File: src/rtl/spy_probe_pkg.sv
// Shared types and widths for the spy path prober.
package spy_probe_pkg;

  localparam int unsigned COUNT_W = 16;
  localparam int unsigned DELAY_W = 4;

  typedef enum logic [2:0] {
    ST_IDLE,
    ST_SETTLE,
    ST_WAIT,
    ST_CHECK,
    ST_DONE
  } probeState_t;

  // A requested capture delay of zero still needs one edge between launch and capture.
  function automatic logic [DELAY_W-1:0] effDelay(input logic [DELAY_W-1:0] d);
    return (d == '0) ? DELAY_W'(1) : d;
  endfunction

endpackage

File: src/rtl/spy_sat_counter.sv
// Up-counter with synchronous clear that sticks at all-ones instead of wrapping.
module spy_sat_counter #(
  parameter int unsigned WIDTH = 16
) (
  input  logic             clk,
  input  logic             rst,
  input  logic             clr,
  input  logic             inc,
  output logic [WIDTH-1:0] count
);

  always_ff @(posedge clk) begin
    if (rst || clr) begin
      count <= '0;
    end else if (inc && (count != '1)) begin
      count <= count + WIDTH'(1);
    end
  end

endmodule

File: src/rtl/spy_path_prober.sv
// Launches alternating edges into an external delay chain and counts captures
// that disagree with the launched polarity after a programmable number of edges.
module spy_path_prober
  import spy_probe_pkg::*;
#(
  parameter bit          CHAIN_INVERTING = 1'b0,
  parameter int unsigned SETTLE_CYCLES   = 8
) (
  input  logic               clk,
  input  logic               rst,
  input  logic               start,
  input  logic [COUNT_W-1:0] trials,
  input  logic [DELAY_W-1:0] captureDelay,
  output logic               pathInput,
  input  logic               pathResult,
  output logic               busy,
  output logic               done,
  output logic [COUNT_W-1:0] trialCount,
  output logic [COUNT_W-1:0] errorCount
);

  localparam logic [15:0] SETTLE_LAST = 16'((SETTLE_CYCLES > 1) ? SETTLE_CYCLES - 1 : 0);

  probeState_t        state;
  logic [COUNT_W-1:0] trialsLat;
  logic [DELAY_W-1:0] delayLat;
  logic [DELAY_W-1:0] delayCnt;
  logic [15:0]        settleCnt;
  logic               captured;

  logic               startAccept;
  logic               expectedBit;
  logic               mismatchInc;
  logic [COUNT_W-1:0] trialNext;

  always_comb begin
    startAccept = 1'b0;
    expectedBit = 1'b0;
    mismatchInc = 1'b0;
    trialNext   = '0;
    startAccept = (state == ST_IDLE) && start;
    expectedBit = pathInput ^ CHAIN_INVERTING;
    mismatchInc = (state == ST_CHECK) && (captured != expectedBit);
    trialNext   = trialCount + COUNT_W'(1);
  end

  spy_sat_counter #(
    .WIDTH(COUNT_W)
  ) errorCounter (
    .clk  (clk),
    .rst  (rst),
    .clr  (startAccept),
    .inc  (mismatchInc),
    .count(errorCount)
  );

  always_ff @(posedge clk) begin
    if (rst) begin
      state      <= ST_IDLE;
      pathInput  <= 1'b0;
      busy       <= 1'b0;
      done       <= 1'b0;
      trialCount <= '0;
      trialsLat  <= '0;
      delayLat   <= '0;
      delayCnt   <= '0;
      settleCnt  <= '0;
      captured   <= 1'b0;
    end else begin
      done <= 1'b0;
      case (state)
        ST_IDLE: begin
          if (start) begin
            trialsLat  <= trials;
            delayLat   <= effDelay(captureDelay);
            trialCount <= '0;
            settleCnt  <= '0;
            if (trials == '0) begin
              state <= ST_DONE;
              done  <= 1'b1;
              busy  <= 1'b0;
            end else begin
              state <= ST_SETTLE;
              busy  <= 1'b1;
            end
          end
        end
        ST_SETTLE: begin
          if (settleCnt == SETTLE_LAST) begin
            // Launch edge; the WAIT count starts at 1 so delay D captures D edges later.
            pathInput <= ~pathInput;
            delayCnt  <= DELAY_W'(1);
            state     <= ST_WAIT;
          end else begin
            settleCnt <= settleCnt + 16'd1;
          end
        end
        ST_WAIT: begin
          if (delayCnt == delayLat) begin
            captured <= pathResult;
            state    <= ST_CHECK;
          end else begin
            delayCnt <= delayCnt + DELAY_W'(1);
          end
        end
        ST_CHECK: begin
          trialCount <= trialNext;
          if (trialNext == trialsLat) begin
            state <= ST_DONE;
            done  <= 1'b1;
            busy  <= 1'b0;
          end else begin
            state     <= ST_SETTLE;
            settleCnt <= '0;
          end
        end
        ST_DONE: begin
          state <= ST_IDLE;
        end
        default: begin
          state <= ST_IDLE;
        end
      endcase
    end
  end

endmodule

File: config.mk
export PLATFORM = asap7
export DESIGN_NAME = spy_path_prober
export DESIGN_NICKNAME = d
export VERILOG_FILES = /design/src/rtl/spy_probe_pkg.sv /design/src/rtl/spy_sat_counter.sv /design/src/rtl/spy_path_prober.sv
export SDC_FILE = /design/constraint.sdc
export NUM_CORES = 1
export LEC_CHECK = 0
export BUFFER_PORTS_ARGS = -buffer_cell BUFx2_ASAP7_75t_R
export CORE_UTILIZATION = 50
export CORNER = TC
export CTS_CLUSTER_SIZE = 25
export DETAILED_ROUTE_END_ITERATION = 12
export GPL_TIMING_DRIVEN = 0
export HOLD_SLACK_MARGIN = 10.0
export PLACE_DENSITY = 0.76
export SETUP_SLACK_MARGIN = 50.0
export SYNTH_ARGS = -nofsm -noshare
export SYNTH_HDL_FRONTEND = slang
export SYNTH_SLANG_ARGS = --single-unit
File: constraint.sdc
# times in ps, capacitances in fF
create_clock -name clk -period 390 [get_ports clk]
set_clock_uncertainty 15 [all_clocks]
set_input_delay 19.5 -clock clk [delete_from_list [all_inputs] [get_ports clk]]
set_output_delay 19.5 -clock clk [all_outputs]
set_load 2 [all_outputs]
==> results of run 1 <==
## worst reg2reg max path, delay by kind of cell (launching register included)
family / cells / stage delay [ps]
and+or+nand+nor: 4 / 149
AOI/OAI and AO/OA: 2 / 72
DFF: 1 / 63
buffers and inverters: 2 / 45
xor gates and xnor gates: 1 / 43
## what timing repair did
item,4_1_cts,5_1_grt
endpoints found under the hold margin,35,0
setup buffers,22,8
endpoints found under the setup margin,27,26
resized for setup,9,0
hold buffers,64,0
gates cloned,1,0
pin swaps,16,13
## sequential cells by signal, summed over array words and instances, names as in the netlist
name and count:
pathInput 1, trialsLat 16, delayCnt 4, trialCount 16, state 3, errorCounter.count 16
busy 1, delayLat 4, captured 1, done 1, settleCnt 16
## power groups by stage
stage | Sequential, mW | Combinational [mW] | Clock, mW
after global placement | 0.262 | 0.0694 | 0
final | 0.252 | 0.0842 | 0.142
after floorplan | 0.261 | 0.0579 | 0
after detailed placement | 0.262 | 0.0702 | 0
after CTS | 0.252 | 0.0831 | 0.142
after global routing | 0.252 | 0.0875 | 0.149
## cell families (layout without fill, tap and decap cells)
| family | after synthesis | after routing | synth area share [%] |
|---|---|---|---|
| AO/OA/AOI/OAI | 111 | 111 | 18.98 |
| XOR/XNOR | 42 | 42 | 10.04 |
| flip-flops | 79 | 79 | 34.27 |
| AND/OR/NAND/NOR | 206 | 206 | 28.71 |
| buffers and inverters | 97 | 265 | 8.003 |
## metrics by stage
step                      setup slack, ps  area (um2)  util [%]  hold slack [ps]  instances
after floorplan                   -0.5322       67.46         -            23.90        535
after global placement             -23.90       74.07     56.52            41.07        676
after detailed placement           -25.52       74.07     56.52            41.18        676
after CTS                        -0.01549       82.58     63.02            11.55        779
after global routing               -6.089       83.28     63.55            11.07        787
final                              -2.784       83.28     63.55            13.02        787
## metal layers
metal / share of wire (%) / wire length [um] / GRT usage [%] / vias up
M1: - / - / - / 2182
M2: 36 / 533 / 20.93 / 2996
M3: 52 / 784 / 22.16 / 346
M4: 8.4 / 126 / 2.307 / 56
M5: 3.5 / 53 / 3.629 / 0
M6: 0 / 0 / 0 / 0
M7: 0 / 0 / 0 / -
## final cells by class
class                      count  area (um2)
clock inverter                 3      0.2187
clock buffer                  13       1.254
multi-input combinational    359       39.07
sequential                    79       23.07
inverter                      68       2.989
buffer                        29       2.493
fill                         665       47.76
tap                           84       2.449
timing repair buffer         152       11.74
## worst min path at each step
stage,start,cells after the start,slack [ps],endpoint
after global placement,pathResult,2,41,captured
after floorplan,captureDelay[1],1,24,delayLat[1]
after detailed placement,pathResult,2,41,captured
after global routing,captureDelay[0],6,11,delayLat[0]
after CTS,captureDelay[0],6,12,delayLat[0]
final,captureDelay[0],6,13,delayLat[0]
## cell usage after synthesis
cell type,number,share of area [%]
AND4x1,13,2.0
AO221x1,12,2.6
OR3x1,34,4.4
OAI21x1,10,1.7
AO21x1,22,2.9
XNOR2x1,1,0.26
NOR2x1,19,2.5
OA31x2,1,0.33
XOR2x2,10,2.4
BUFx3,2,0.26
OR2x2,20,2.6
BUFx2,23,2.5
OA21x2,14,2.1
NOR3x1,4,0.95
OR5x1,8,1.4
AND5x2,1,0.43
OAI22x1,1,0.22
OR3x2,2,0.30
OR4x1,15,2.3
AND3x1,27,3.5
OA211x2,26,4.5
AND2x2,18,2.3
XNOR2x2,31,7.4
AOI21x1,13,2.3
INVx1,68,4.4
AOI211x1,3,0.78
AND5x1,4,0.69
BUFx4f,1,0.17
DFFHQNx1,79,34
NAND2x1,41,5.3
BUFx6f,3,0.65
AO32x1,9,1.6
==> impl_metrics.csv, run 1 <==
group,metric,value,unit
outcome,status,"finished with violations",
outcome,violations,"negative setup slack",
setup_path,r2r_setup_slack,-3,ps
setup_path,crit_type,"reg2reg",
setup_path,cp_data_required_time,435,ps
power,power_frac_clock,29.7,%
sta,worst_pin_slew,73.58,ps
power,p_per_area,5735,nW/um2
grt,grt_pass1_wl,2374,um
job,maxCapViolations,0,
synth,synth_area_per_cell,0.1257,um2
route,postRouteAntennaNets,0,
power,netSwitchingFraction,26.96,%
floorplanning,start_util,51.30,%
sta,fmaxAchievable,2546,MHz
sta,fin_tns_setup,-2.784,ps
setup_path,startpoint_type,"flip-flop",
setup_path,crit_start,"trialCount[1]",
synth,yosys_warnings,1,
cells_and_area,n_antenna_cell,0,
route,dr.first_iter.drc_count,137,
cts,clock-root-buffer,"BUFx4",
setup_path,worstReg2RegEnd,"settleCnt[12]",
cells_and_area,final_common_cell,"BUFx2",
power,irDropWorstVdd,0.002306,V
floorplanning,row_count,42,
setup_path,crit_fanout,7,
power,fin_total_pwr,0.4776,mW
sta,report.final.setup_viol,1,
route,drt_wl_total,1498,um
route,via_count,5580,
sta,fin_crit,392.8,ps
setup_path,endpoint_kind,"flip-flop",
cts,cts_max_level,3,
cells_and_area,area_delta_synth_final,23.88,%
setup_path,crit_buf_inv,2,
setup_path,worstPathArrival,438,ps
cells_and_area,final_cell_mix,"BUFx2 (147), DFFHQNx1 (77), INVx1 (67), NAND2x1 (41), OR3x1 (34)",
cts,clockBufferDepth,2,
route,first_pass_iters,3,
cts,cts_inserted_buffers,9,
cts,cts.sink_count,79,
power,p_sw,0.1287,mW
grt,grt_pass1_vias,5187,
setup_path,path_cells,"BUFx3, OR5x1, NOR3x1, XNOR2x2, AND2x2, AND5x2, BUFx6f, AO221x1, OA211x2",
sta,report.final.slew_viol_count,0,
floorplanning,ioPinCount,59,
floorplanning,die_area,184.8,um2
synth,synth.distinct_cells,32,
setup_path,worst-path-stages,9,
place,portBuffers,57,
sta,setup_ws,-2.784,ps
setup_path,regToRegStartpoint,"trialCount[1]",
cts,clk_latency,65,ps
sta,relSlewSlack,77.01,%
synth,syn_nets,559,
route,wl_per_cell,1.903,um
synth,synthCells,535,
setup_path,reg2reg_depth,9,
route,drcViolationCount,0,
power,intPower,0.3488,mW
floorplanning,die_x,13.60,um
sta,hold_viol_final,0,
floorplanning,die_y,13.60,um
grt,grt_overflow,0,
setup_path,endpoint,"settleCnt[12]",
setup_path,cp_slowest_stage_delay,63,ps
setup_path,critPathTopFamily,"simple AND/OR/NAND/NOR gates",
grt,grt_max_degree,13,
grt,grt_util_all_layers,10.14,%
synth,ys_seq_area_share,34.27,%
setup_path,crit_slowest_cell,"DFFHQNx2",
cells_and_area,drive_above_1_share,46.37,%
power,combPwrFrac,17.6,%
power,leakagePower,81.64,nW
cts,clkTransAtPathRegs,25,ps
place,post-dp-hpwl,1020,um
place,gp_congestion,0.5371,
min_path,hold_class,"in2reg",
route,routed_via_density,7.090,
power,p_seq_share,52.7,%
synth,ys_seq_elements,79,
sta,rsz0062_at_grt,"true",
cells_and_area,fin_nets,722,
cts,cts_tree,"built",
sta,fin_crit_sh,100.7,%
floorplanning,core_area,131.0,um2
synth,synth_area,67.23,um2
(Power assumes the default switching activity.)
==> run 2, diff against run 1 <==
--- a/config.mk
+++ b/config.mk
@@ -12,7 +12,7 @@
 export DETAILED_ROUTE_END_ITERATION = 12
 export GPL_TIMING_DRIVEN = 0
 export HOLD_SLACK_MARGIN = 10.0
-export PLACE_DENSITY = 0.76
+export PLACE_DENSITY_LB_ADDON = 0.05
 export SETUP_SLACK_MARGIN = 50.0
 export SYNTH_ARGS = -nofsm -noshare
 export SYNTH_HDL_FRONTEND = slang
==> run 2 against run 1 <==
The run still ends with negative setup slack unresolved; die area unchanged; maximum frequency up 0.32%; sequential power about the same; final area is 2.3% higher; via count fell by 2.0%; global-route usage is essentially flat; total power increased by 2.4%; critical path depth is 1 higher; largest power group unchanged.
==> impl_metrics.csv, run 2 (synthesized netlist as in run 1, its figures left out) <==
group,metric,value,unit
power,combPwrFrac,17.5,%
sta,fin_crit_sh,100.4,%
grt,grt_max_degree,14,
sta,worst_pin_slew,73.79,ps
cells_and_area,final_cell_mix,"BUFx2 (148), DFFHQNx1 (78), INVx1 (66), BUFx3 (41), NAND2x1 (41)",
route,via_count,5469,
route,wl_per_cell,1.885,um
outcome,status,"finished with violations",
sta,fin_crit,391.5,ps
setup_path,cp_slowest_stage_delay,56,ps
power,leakagePower,85.24,nW
power,p_seq_share,51.5,%
power,power_frac_clock,31.1,%
route,postRouteAntennaNets,0,
outcome,violations,"negative setup slack",
floorplanning,core_area,131.0,um2
floorplanning,die_area,184.8,um2
place,portBuffers,57,
floorplanning,row_count,42,
sta,hold_viol_final,0,
sta,rsz0062_at_grt,"true",
place,post-dp-hpwl,1027,um
sta,report.final.setup_viol,2,
grt,grt_pass1_wl,2383,um
power,fin_total_pwr,0.4890,mW
setup_path,crit_fanout,6,
min_path,hold_class,"in2reg",
cells_and_area,n_antenna_cell,0,
setup_path,startpoint_type,"flip-flop",
route,drt_wl_total,1514,um
cts,clk_latency,66,ps
setup_path,crit_slowest_cell,"DFFHQNx1",
cts,cts.sink_count,79,
route,routed_via_density,6.811,
route,drcViolationCount,0,
cells_and_area,area_delta_synth_final,26.68,%
setup_path,critPathTopFamily,"simple AND/OR/NAND/NOR gates",
route,first_pass_iters,4,
cts,cts_inserted_buffers,9,
route,dr.first_iter.drc_count,109,
sta,fmaxAchievable,2554,MHz
sta,relSlewSlack,76.94,%
sta,setup_ws,-1.539,ps
cells_and_area,final_common_cell,"BUFx2",
cts,cts_tree,"built",
cts,cts_max_level,3,
power,p_sw,0.1334,mW
power,netSwitchingFraction,27.29,%
cts,clock-root-buffer,"BUFx4",
cells_and_area,final_core_util,64.99,%
power,irDropWorstVdd,0.002501,V
setup_path,endpoint_kind,"flip-flop",
setup_path,path_cells,"BUFx6f, OR4x1, BUFx6f, OR3x2, OR3x2, XNOR2x1, AND5x2, BUFx6f, AO221x1, AO32x1",
setup_path,crit_top_cell,"BUFx6f",
setup_path,crit_type,"reg2reg",
cts,clockBufferDepth,2,
setup_path,worstPathArrival,430,ps
cts,clkTransAtPathRegs,26,ps
grt,grt_overflow,0,
sta,fin_tns_setup,-2.983,ps
place,gp_congestion,0.5423,
floorplanning,die_x,13.60,um
setup_path,cp_data_required_time,429,ps
cells_and_area,drive_above_1_share,47.84,%
floorplanning,ioPinCount,59,
setup_path,crit_buf_inv,3,
grt,grt_pass1_vias,5182,
cells_and_area,fin_nets,739,
floorplanning,die_y,13.60,um
sta,report.final.slew_viol_count,0,
grt,grt_util_all_layers,10.11,%
power,intPower,0.3554,mW
job,maxCapViolations,0,
power,p_per_area,5742,nW/um2
floorplanning,start_util,51.30,%
run 2: area by class of cell:
cell class | instances | area [um2]
Multi-Input combinational cell | 359 | 39.37
Clock inverter | 4 | 0.3499
Buffer | 29 | 2.508
Inverter | 68 | 3.018
Clock buffer | 11 | 1.239
Fill cell | 722 | 45.88
Timing Repair Buffer | 169 | 13.18
Sequential cell | 79 | 23.05
Tap cell | 84 | 2.449
run 2: worst register-to-register path: cells and delay by family (launching register included):
| kind | cells | stage delay [ps] |
|---|---|---|
| compound gates | 2 | 52 |
| buf+inv | 3 | 70 |
| simple gates | 4 | 171 |
| flops | 1 | 56 |
| xor+xnor | 1 | 17 |
run 2: metal layers:
layer / share of wire, % / up-vias / wire [um] / GRT usage (%)
M1: - / 2214 / - / -
M2: 38 / 2935 / 582 / 21.73
M3: 52 / 284 / 782 / 21.74
M4: 7.8 / 36 / 118 / 3.120
M5: 2.0 / 0 / 31 / 2.297
M6: 0 / 0 / 0 / 0
M7: 0 / - / 0 / 0
run 2: final timing paths:
kind | start | to | slack [ps] | depth (start not counted)
setup / recovery | trialCount[0] | settleCnt[5] | -2 | 10
hold / removal | pathResult | captured | 19 | 5
setup reg to reg | trialCount[0] | settleCnt[5] | -2 | 10
hold reg to reg | errorCounter.count[13] | errorCounter.count[13] | 41 | 1
run 2: stage by stage:
stage	hold slack, ps	cells	area [um2]	setup WS [ps]
2_1_floorplan	23.90	535	67.46	-0.5322
3_3_place_gp	40.28	676	74.07	-26.91
3_5_place_dp	40.60	676	74.07	-29.58
4_1_cts	16.39	779	82.57	-5.912
5_1_grt	15.87	803	85.16	-11.88
6_report	19.41	803	85.16	-1.539
run 2: power by group through the flow:
stage                     Clock, mW  Sequential, mW  Combinational [mW]
after CTS                     0.153           0.252              0.0833
after detailed placement          0           0.262              0.0700
after global placement            0           0.262              0.0698
after global routing          0.161           0.252              0.0889
after floorplan                   0           0.261              0.0579
final                         0.152           0.252              0.0854
run 2: what timing repair did:
item	CTS	global route
setup buffers	19	23
hold buffers	68	0
endpoints found under the setup margin	27	29
gates cloned	1	1
pin swaps	12	14
hold endpoints to repair	37	0
resized for setup	6	8
==> run 3, diff against run 2 <==
--- a/config.mk
+++ b/config.mk
@@ -5,8 +5,9 @@
 export SDC_FILE = /design/constraint.sdc
 export NUM_CORES = 1
 export LEC_CHECK = 0
+export ABC_AREA = 1
 export BUFFER_PORTS_ARGS = -buffer_cell BUFx2_ASAP7_75t_R
-export CORE_UTILIZATION = 50
+export CORE_UTILIZATION = 54
 export CORNER = TC
 export CTS_CLUSTER_SIZE = 25
 export DETAILED_ROUTE_END_ITERATION = 12
==> run 3 against run 2 <==
Largest cell class unchanged; critical path depth grew 6; sequential share of layout area shrank 2.2 points; via count grew 2.7%; sequential power grew 14%; setup slack lost 9.6 ps; largest power group unchanged; total power grew 46%; critical path type unchanged; worst hold slack lost 6.6 ps; clock power grew 22%; the flow still finishes with violations (negative setup slack); core utilization grew 5.5 points.
==> impl_metrics.csv, run 3 <==
group,metric,value,unit
setup_path,regToRegStartpoint,"trialCount[0]",
cells_and_area,n_antenna_cell,0,
synth,yosys_warnings,1,
route,wl_m3,766,um
power,p_seq_share,40.1,%
floorplanning,die_x,13.64,um
floorplanning,core_area,131.7,um2
synth,synthCells,608,
synth,ys_seq_area_share,31.47,%
synth,async_reset_ff_share,0,%
synth,synth.distinct_cells,30,
route,wirelength_m2,622,um
min_path,min_from,"trials[5]",
setup_path,worstPathArrival,437,ps
synth,synth_ff_type,"DFFHQNx1",
route,drcViolationCount,0,
route,first_pass_iters,4,
power,leakagePower,92.27,nW
synth,synth_commonest_cells,"INVx1 (94), DFFHQNx1 (79), NOR2x1 (67), NAND2x1 (60), OA21x2 (47)",
cts,cts.sink_count,79,
power,intPower,0.4794,mW
setup_path,startpoint_type,"flip-flop",
floorplanning,ioPinCount,59,
route,dr.first_iter.drc_count,66,
synth,yosysMostFrequentCell,"INVx1",
place,place_ws,-48.34,ps
power,irDropWorstVdd,0.003150,V
setup_path,endpoint_kind,"flip-flop",
sta,rsz0062_at_grt,"true",
sta,worst_pin_slew,78.57,ps
job,maxCapViolations,0,
cts,clkTransAtPathRegs,26,ps
route,wl_per_cell,1.763,um
floorplanning,die_area,186.1,um2
sta,fin_crit,401.2,ps
synth,yosysTopAreaCell,"DFFHQNx1",
cells_and_area,area_delta_synth_final,26.83,%
cts,clock-root-buffer,"BUFx4",
sta,report.final.setup_viol,17,
route,via_count,5619,
sta,report.final.slew_viol_count,0,
cells_and_area,final_cell_mix,"BUFx2 (144), INVx1 (91), DFFHQNx1 (78), NOR2x1 (61), NAND2x1 (49)",
setup_path,crit_top_cell,"AOI21x1",
setup_path,cp_slowest_stage_delay,57,ps
cts,clk_latency,66,ps
outcome,status,"finished with violations",
cells_and_area,fin_nets,812,
sta,fin_tns_setup,-128.7,ps
synth,synth_area,73.21,um2
outcome,violations,"negative setup slack",
setup_path,crit_fanout,6,
cts,clockBufferDepth,2,
place,post-dp-hpwl,1062,um
floorplanning,row_count,42,
grt,grt_max_degree,14,
power,netSwitchingFraction,32.99,%
sta,hold_viol_final,0,
cts,cts_max_level,3,
cts,cts_inserted_buffers,9,
cells_and_area,final_common_cell,"BUFx2",
cells_and_area,drive_above_1_share,46.41,%
power,combPwrFrac,33.9,%
synth,ys_seq_elements,79,
synth,synth_area_leaders,"DFFHQNx1 (31%), NOR2x1 (8.0%), NAND2x1 (7.2%), OA21x2 (6.6%), AOI21x1 (6.1%)",
synth,syn_nets,632,
setup_path,path_cells,"BUFx6f, NOR2x2, NAND2x2, NOR2x2, BUFx3, AOI21x1, BUFx3, OAI21x1, AOI21x1, NAND2x1, NOR2x1, NAND3x1, OAI21x1, BUFx6f, NAND2x2, AOI21x1",
min_path,hold_class,"in2reg",
place,portBuffers,57,
synth,yosysTopAreaCellShare,31.47,%
sta,setup_ws,-11.16,ps
grt,grt_overflow,0,
floorplanning,start_util,55.60,%
sta,fmaxAchievable,2493,MHz
cts,cts_tree,"built",
setup_path,crit_slowest_cell,"DFFHQNx1",
route,postRouteAntennaNets,0,
sta,relSlewSlack,75.45,%
synth,synth_area_per_cell,0.1204,um2
power,p_sw,0.2360,mW
setup_path,critPathTopFamily,"simple AND/OR/NAND/NOR gates",
grt,grt_util_all_layers,10.47,%
place,gp_congestion,0.5434,
floorplanning,die_y,13.64,um
power,p_per_area,7707,nW/um2
power,fin_total_pwr,0.7156,mW
setup_path,cp_data_required_time,425,ps
setup_path,crit_type,"reg2reg",
grt,grt_pass1_wl,2477,um
route,routed_via_density,6.407,
power,power_frac_clock,26.0,%
sta,fin_crit_sh,102.9,%
grt,grt_pass1_vias,5473,
setup_path,crit_buf_inv,4,
setup_path,crit_start,"trialCount[0]",
route,drt_wl_total,1546,um
route,wl_m4,119,um
run 3: cell count changes in the layout (fill, tap and decap cells not counted), sizes merged, moves of 18 or more:
cell	before	now
AND2	18	45
NAND2	41	62
OR2	20	0
OR3	36	16
INV	72	101
OA211	26	6
OA21	14	47
AOI21	13	38
XOR2	10	28
XNOR2	32	2
NOR2	19	71
run 3: what timing repair did:
item	4_1_cts	5_1_grt
pin swaps	36	42
gates resized for setup	26	12
setup buffers	29	8
hold buffers	69	3
endpoints found under the setup margin	35	38
cloned	3	0
endpoints found under the hold margin	48	3
run 3: final timing paths:
path | endpoint | slack [ps] | cells past startpoint
worst max-delay path | settleCnt[11] | -11 | 16
worst min-delay path | trialsLat[5] | 13 | 5
worst max register to register | settleCnt[11] | -11 | 16
worst min register to register | trialsLat[11] | 41 | 1
run 3: layout make-up:
cell class / count / area [um2]
inverter: 98 / 4.403
multi-input combinational: 410 / 45.68
clock inverter: 3 / 0.2187
fill: 731 / 38.81
timing repair buffer: 169 / 13.25
tap: 84 / 2.449
sequential: 79 / 23.05
clock buffer: 13 / 1.881
buffer: 21 / 1.910
run 3: worst min-delay path: stages:
cell    delay, ps
BUFx2          15
BUFx2          18
BUFx2          18
OA21x2         22
BUFx2          17
run 3: metal layers:
layer | global-route usage (%) | part of all wire (%)
M4 | 2.340 | 7.7
M2 | 24.27 | 40
M3 | 21.29 | 50
M7 | 0 | 0
M5 | 2.879 | 2.4
M6 | 0 | 0
run 3: power groups by stage:
stage	Clock (mW)	Combinational, mW	Sequential [mW]
floorplan	0	0.176	0.296
global placement	0	0.200	0.298
detailed placement	0	0.202	0.298
CTS	0.186	0.234	0.287
global route	0.194	0.253	0.289
finish	0.186	0.242	0.287
run 3: kinds of logic after synthesis:
kind of cell,Yosys count,share of synthesized area [%]
and+or+nand+nor,239,31.99
AOI/OAI and AO/OA,141,21.63
xor gates and xnor gates,30,6.592
buffers and inverters,119,8.325
DFF,79,31.47
run 3: through the flow:
stage	cell area, um2	util, %	hold WS (ps)	std cells
detailed placement	80.20	60.92	32.52	749
global route	92.85	70.52	10.22	877
CTS	91.50	69.50	10.05	866
global placement	80.20	60.92	32.24	749
floorplan	73.60	-	11.51	608
finish	92.85	70.52	12.80	877
